**src/rtl/usr_pkg.sv**
```systemverilog
// Shared types for the universal shift register.
// Mode, FSM state and multi-shift direction encodings.
package usr_pkg;

  typedef enum logic [2:0] {
    MODE_HOLD  = 3'b000,
    MODE_SHR   = 3'b001,
    MODE_SHL   = 3'b010,
    MODE_ROR   = 3'b011,
    MODE_ROL   = 3'b100,
    MODE_LOAD  = 3'b101,
    MODE_ASR   = 3'b110,
    MODE_MULTI = 3'b111
  } mode_e;

  typedef enum logic {
    ST_IDLE  = 1'b0,
    ST_SHIFT = 1'b1
  } state_e;

  localparam logic DIR_RIGHT = 1'b0;
  localparam logic DIR_LEFT  = 1'b1;

endpackage

```
**src/rtl/usr_next_value.sv**
```systemverilog
// Next-value mux for the single-cycle register modes.
// Multi-shift is handled by the top; here it simply holds.
module usr_next_value
  import usr_pkg::*;
#(
  parameter int WIDTH = 8
) (
  input  logic [WIDTH-1:0] q_i,
  input  mode_e            mode_i,
  input  logic             ser_in_msb_i,
  input  logic             ser_in_lsb_i,
  input  logic [WIDTH-1:0] par_in_i,
  output logic [WIDTH-1:0] q_d_o
);

  // Select the next register value for one command edge
  always_comb begin
    q_d_o = q_i;
    unique case (mode_i)
      MODE_HOLD:  q_d_o = q_i;
      MODE_SHR:   q_d_o = {ser_in_msb_i, q_i[WIDTH-1:1]};
      MODE_SHL:   q_d_o = {q_i[WIDTH-2:0], ser_in_lsb_i};
      MODE_ROR:   q_d_o = {q_i[0], q_i[WIDTH-1:1]};
      MODE_ROL:   q_d_o = {q_i[WIDTH-2:0], q_i[WIDTH-1]};
      MODE_LOAD:  q_d_o = par_in_i;
      MODE_ASR:   q_d_o = {q_i[WIDTH-1], q_i[WIDTH-1:1]};
      MODE_MULTI: q_d_o = q_i;
      default:    q_d_o = q_i;
    endcase
  end

endmodule

```
**src/rtl/universal_shift_register.sv**
```systemverilog
// WIDTH-bit universal shift register with multi-cycle shift-by-N.
// Define USR_PARITY_EN to add an even-parity output of q.
module universal_shift_register
  import usr_pkg::*;
#(
  parameter  int WIDTH = 8,
  localparam int AW    = $clog2(WIDTH) + 1
) (
  input  logic             clk,
  input  logic             rst,
  input  logic             en,
  input  logic [2:0]       mode,
  input  logic             ser_in_msb,
  input  logic             ser_in_lsb,
  input  logic [WIDTH-1:0] par_in,
  input  logic [AW-1:0]    amount,
  input  logic             dir,
  output logic [WIDTH-1:0] q,
  output logic             ser_out_msb,
  output logic             ser_out_lsb,
  output logic             busy,
  output logic             done
`ifdef USR_PARITY_EN
  ,
  output logic             parity
`endif
);

  logic [WIDTH-1:0] q_q;
  logic [WIDTH-1:0] q_nxt;
  logic [WIDTH-1:0] shifted;
  logic [AW-1:0]    cnt_q;
  logic [AW-1:0]    amt_sat;
  logic             dir_q;
  logic             shift_dir;
  logic             done_q;
  state_e           state_q;
  mode_e            mode_c;

  assign mode_c = mode_e'(mode);

  usr_next_value #(
    .WIDTH(WIDTH)
  ) u_next (
    .q_i         (q_q),
    .mode_i      (mode_c),
    .ser_in_msb_i(ser_in_msb),
    .ser_in_lsb_i(ser_in_lsb),
    .par_in_i    (par_in),
    .q_d_o       (q_nxt)
  );

  // Clamp the shift count and build the zero-filled single step
  always_comb begin
    amt_sat   = (amount > AW'(WIDTH)) ? AW'(WIDTH) : amount;
    shift_dir = (state_q == ST_SHIFT) ? dir_q : dir;
    shifted   = (shift_dir == DIR_LEFT) ?
                {q_q[WIDTH-2:0], 1'b0} :
                {1'b0, q_q[WIDTH-1:1]};
  end

  // Register, multi-shift FSM, counter and done pulse
  always_ff @(posedge clk) begin
    if (rst) begin
      q_q     <= '0;
      cnt_q   <= '0;
      dir_q   <= DIR_RIGHT;
      done_q  <= 1'b0;
      state_q <= ST_IDLE;
    end else begin
      done_q <= 1'b0;
      unique case (state_q)
        ST_IDLE: begin
          if (en) begin
            if (mode_c == MODE_MULTI) begin
              dir_q <= dir;
              if (amt_sat == '0) begin
                done_q <= 1'b1;
              end else begin
                q_q   <= shifted;
                cnt_q <= amt_sat - AW'(1);
                if (amt_sat == AW'(1)) begin
                  done_q <= 1'b1;
                end else begin
                  state_q <= ST_SHIFT;
                end
              end
            end else begin
              q_q <= q_nxt;
            end
          end
        end
        ST_SHIFT: begin
          q_q   <= shifted;
          cnt_q <= cnt_q - AW'(1);
          if (cnt_q == AW'(1)) begin
            state_q <= ST_IDLE;
            done_q  <= 1'b1;
          end
        end
        default: state_q <= ST_IDLE;
      endcase
    end
  end

  assign q           = q_q;
  assign ser_out_msb = q_q[WIDTH-1];
  assign ser_out_lsb = q_q[0];
  assign busy        = (state_q == ST_SHIFT);
  assign done        = done_q;

`ifdef USR_PARITY_EN
  assign parity = ^q_q;
`endif

endmodule

```
**config.mk**
```make
export PLATFORM = asap7
export DESIGN_NAME = universal_shift_register
export DESIGN_NICKNAME = d
export VERILOG_FILES = /design/src/rtl/usr_pkg.sv /design/src/rtl/usr_next_value.sv /design/src/rtl/universal_shift_register.sv
export SDC_FILE = /design/constraint.sdc
export NUM_CORES = 1
export LEC_CHECK = 0
export ABC_AREA = 1
export BUFFER_PORTS_ARGS = -buffer_cell BUFx2_ASAP7_75t_R
export CORE_AREA = 1.5 1.5 11.9 12.1
export CORNER = WC
export CTS_CLUSTER_DIAMETER = 25
export DETAILED_ROUTE_END_ITERATION = 16
export DIE_AREA = 0 0 13.4 13.6
export HOLD_SLACK_MARGIN = 5.0
export PLACE_DENSITY = 0.51
export SYNTH_ARGS = -nofsm -noshare
export SYNTH_HDL_FRONTEND = slang
export SYNTH_HIERARCHICAL = 1
export SYNTH_MINIMUM_KEEP_SIZE = 0
export SYNTH_SLANG_ARGS = --single-unit
```
**constraint.sdc**
```tcl
# times in ps, capacitances in fF
create_clock -name clk -period 430 [get_ports clk]
set_clock_uncertainty 20 [all_clocks]
set_input_delay 21.5 -clock clk [delete_from_list [all_inputs] [get_ports clk]]
set_output_delay 21.5 -clock clk [all_outputs]
set_load 5 [all_outputs]
```
==> impl_metrics.ini <==
[worst_hold_path]
hold_path_depth = 3
holdCritStartpoint = en
min-delay-path-class = in2reg
min_to = dir_q

[global_route]
grt_pass1_vias = 1921
grtUsageTotal = 0.0401
grt_first_pass_wirelength_um = 952
maximum_number_of_pins_on_one_net_before_global_route_repair = 15
global_route.overflow_total = 0

[clock_tree]
cts.repair_timing.setup_buffer_count = 0
root_buffer = BUFx2_ASAP7_75t_R
clock_sinks = 15
tritoncts.num_buffers = 3
tritoncts_clock_tree = done
clk_path_buf_depth = 2
clkSlewWorstSetupHoldPaths_ps = 44
cts_htree_levels = 1
insertion_delay_ps = 65

[worst_setup_path]
critical_path_required_ps = 459
arrival_worst_endpoint_ps = 435
worst-r2r-setup-slack_ps = 24
worst-setup-path-type = reg2reg
timing.rr.start = busy
end_kind = flop
maximum_fanout_count_along_the_critical_path = 14
crit_path_start_kind = flop
worstRegToRegCells = 7
crit-reg2reg-capture = q[0]

[run]
max_cap_viol_count = 0

[finish]
post_route_cells_drive_above_1_share = 0.253
final_area_um2 = 31.0
postLayoutCoreUtil = 0.291
antenna_cells_inserted = 0
finalNetCount = 299
layout-area-overhead-vs-synth_pct = 18.3
layout.filler_cells = 532

[place]
preCtsSetupSlack_ps = -20.6
routabilityCongestion = 0.541
placement.cell_area_um2 = 30.4
placement.io_buffers = 32
hpwl_um = 488

[die]
cell_row_count = 38
dieArea_um2 = 182
die_height_um = 13.6
fp.dieW_um = 13.4
io_pins = 33
floorplan.core_area_um2 = 106
initial_core_util = 0.246

[sta]
slew_headroom = 0.382
totalNegativeSetupSlack_ps = 0
setup_viol = 0
maxClockFrequency_ghz = 2.46
period_share = 0.944
tightestPinTransition_ps = 198
final_critical_path_setup_slack_ps = 23.9
setup_repair_after_global_routing_missed_its_margin = no
fin_crit_ps = 406
timing.final.max_slew_violations = 0
report.final.hold_viol_count = 0

[route]
routed-via-count = 1984
drc = 0
routedWlPerCell_um = 1.66
per_cell_via_count_in_the_routed_design = 5.62
route.antenna.remaining_nets = 0
starting_drt_drc_count = 7
wirelength_um = 586
detail_route.first_pass.iterations = 2

[power_and_ir_drop]
finalPower_uw = 115
total_leakage_power_uw = 0.330
peakVddDrop_mv = 1.52
power_density_nw_per_um2 = 3720

[outcome]
outcome = finished, final reports clean

[logic_synthesis]
synth_cell_type_count = 28
ys_seq_area_frac = 0.167
synth_nets = 257
postSynthCellCount = 236
ys_ff_latch = 15
post_synth.cell_area_avg_um2 = 0.111
syn_std_cell_area_um2 = 26.2
synthesis.yosys.warnings = 33
[critical path, stage by stage (launching register included)]
cell,delay [ps]
DFFHQNx1_ASAP7_75t_R,109
BUFx4f_ASAP7_75t_R,64
OAI21x1_ASAP7_75t_R,56
INVx2_ASAP7_75t_R,53
NAND2x1_ASAP7_75t_R,26
OAI21x1_ASAP7_75t_R,16
NOR2x1_ASAP7_75t_R,22
NOR2x1_ASAP7_75t_R,18
[power breakdown]
| group | switching, uW | internal [uW] |
|---|---|---|
| clock | 11.0 | 7.36 |
| combinational | 36.7 | 21.6 |
| sequential | 2.02 | 36.1 |
[placed cells by master (no fill, tap or decap), types with 3 or more instances in the layout]
| cell | instances |
|---|---|
| NAND2x1_ASAP7_75t_R | 30 |
| INVx1_ASAP7_75t_R | 33 |
| OR3x1_ASAP7_75t_R | 4 |
| AOI22x1_ASAP7_75t_R | 3 |
| BUFx2_ASAP7_75t_R | 48 |
| NOR2x1_ASAP7_75t_R | 36 |
| AO21x1_ASAP7_75t_R | 11 |
| NAND2x2_ASAP7_75t_R | 9 |
| DFFHQNx1_ASAP7_75t_R | 15 |
| AOI21x1_ASAP7_75t_R | 32 |
| AND3x1_ASAP7_75t_R | 5 |
| OAI21x1_ASAP7_75t_R | 24 |
| NAND3x1_ASAP7_75t_R | 10 |
[cell families after synthesis]
kind of cell,Yosys count,synth area share
XOR/XNOR,1,0.00612
AO/OA/AOI/OAI,73,0.316
buffers and inverters,45,0.110
AND/OR/NAND/NOR,102,0.401
flip-flops,15,0.167
[worst max-delay path by stage]
stage          startpoint  endpoint  slack (ps)  cells past startpoint
6_report             busy      q[0]          24                      7
5_1_grt              busy      q[0]           7                      7
4_1_cts              busy      q[0]          12                      7
3_5_place_dp         busy      q[0]         -21                      7
3_3_place_gp         busy      q[0]         -14                      7
2_1_floorplan        q[7]      q[7]          34                      9
[layout make-up]
cell class / instances / area [um^2] / area share
multi-input combinational: 176 / 19.0 / 0.611
sequential: 15 / 4.37 / 0.141
timing repair buffer: 45 / 3.32 / 0.107
tap: 76 / 2.22 / 0.0715
inverter: 37 / 1.84 / 0.0593
clock buffer: 4 / 0.292 / 0.00941
[Yosys cell counts (all sizes together)]
library cell	instances	area (um^2)
NAND2	39	3.94
OAI21	24	2.80
INV	37	1.84
NOR3	2	0.321
AOI22	3	0.437
NOR2	38	3.44
AOI21	32	3.73
AND2	2	0.233
OR4	1	0.102
BUF	8	1.04
OR2	1	0.0875
XOR2	1	0.160
OA21	2	0.204
AO21	11	0.962
OAI22	1	0.146
AND3	5	0.437
OR3	4	0.350
NAND3	10	1.60
DFFHQN	15	4.37
[state kept, by name, indices dropped and copies added (netlist names)]
signal and count:
busy 1, q 8, dir_q 1, cnt_q 4, done 1
[stage by stage]
step,instances,hold slack (ps)
after floorplan,236,14.2
after global placement,345,45.0
after detailed placement,345,45.5
after CTS,353,9.66
after global routing,353,10.9
final,353,6.66
[layer usage]
layer	global-route usage	vias to the layer above	wire [um]
M3	0.0741	76	262
M2	0.0970	1049	262
M4	0.0189	15	52
M5	0.00454	0	7
M7	0	-	0
M6	0	0	0
M1	-	844	-
[timing repair]
action | 4_1_cts | 5_1_grt
gates cloned | 0 | 0
resized for setup | 1 | 1
endpoints found under the hold margin | 7 | 0
hold buffers | 4 | 0
endpoints found under the setup margin | 4 | 2
(Power assumes the default switching activity.)
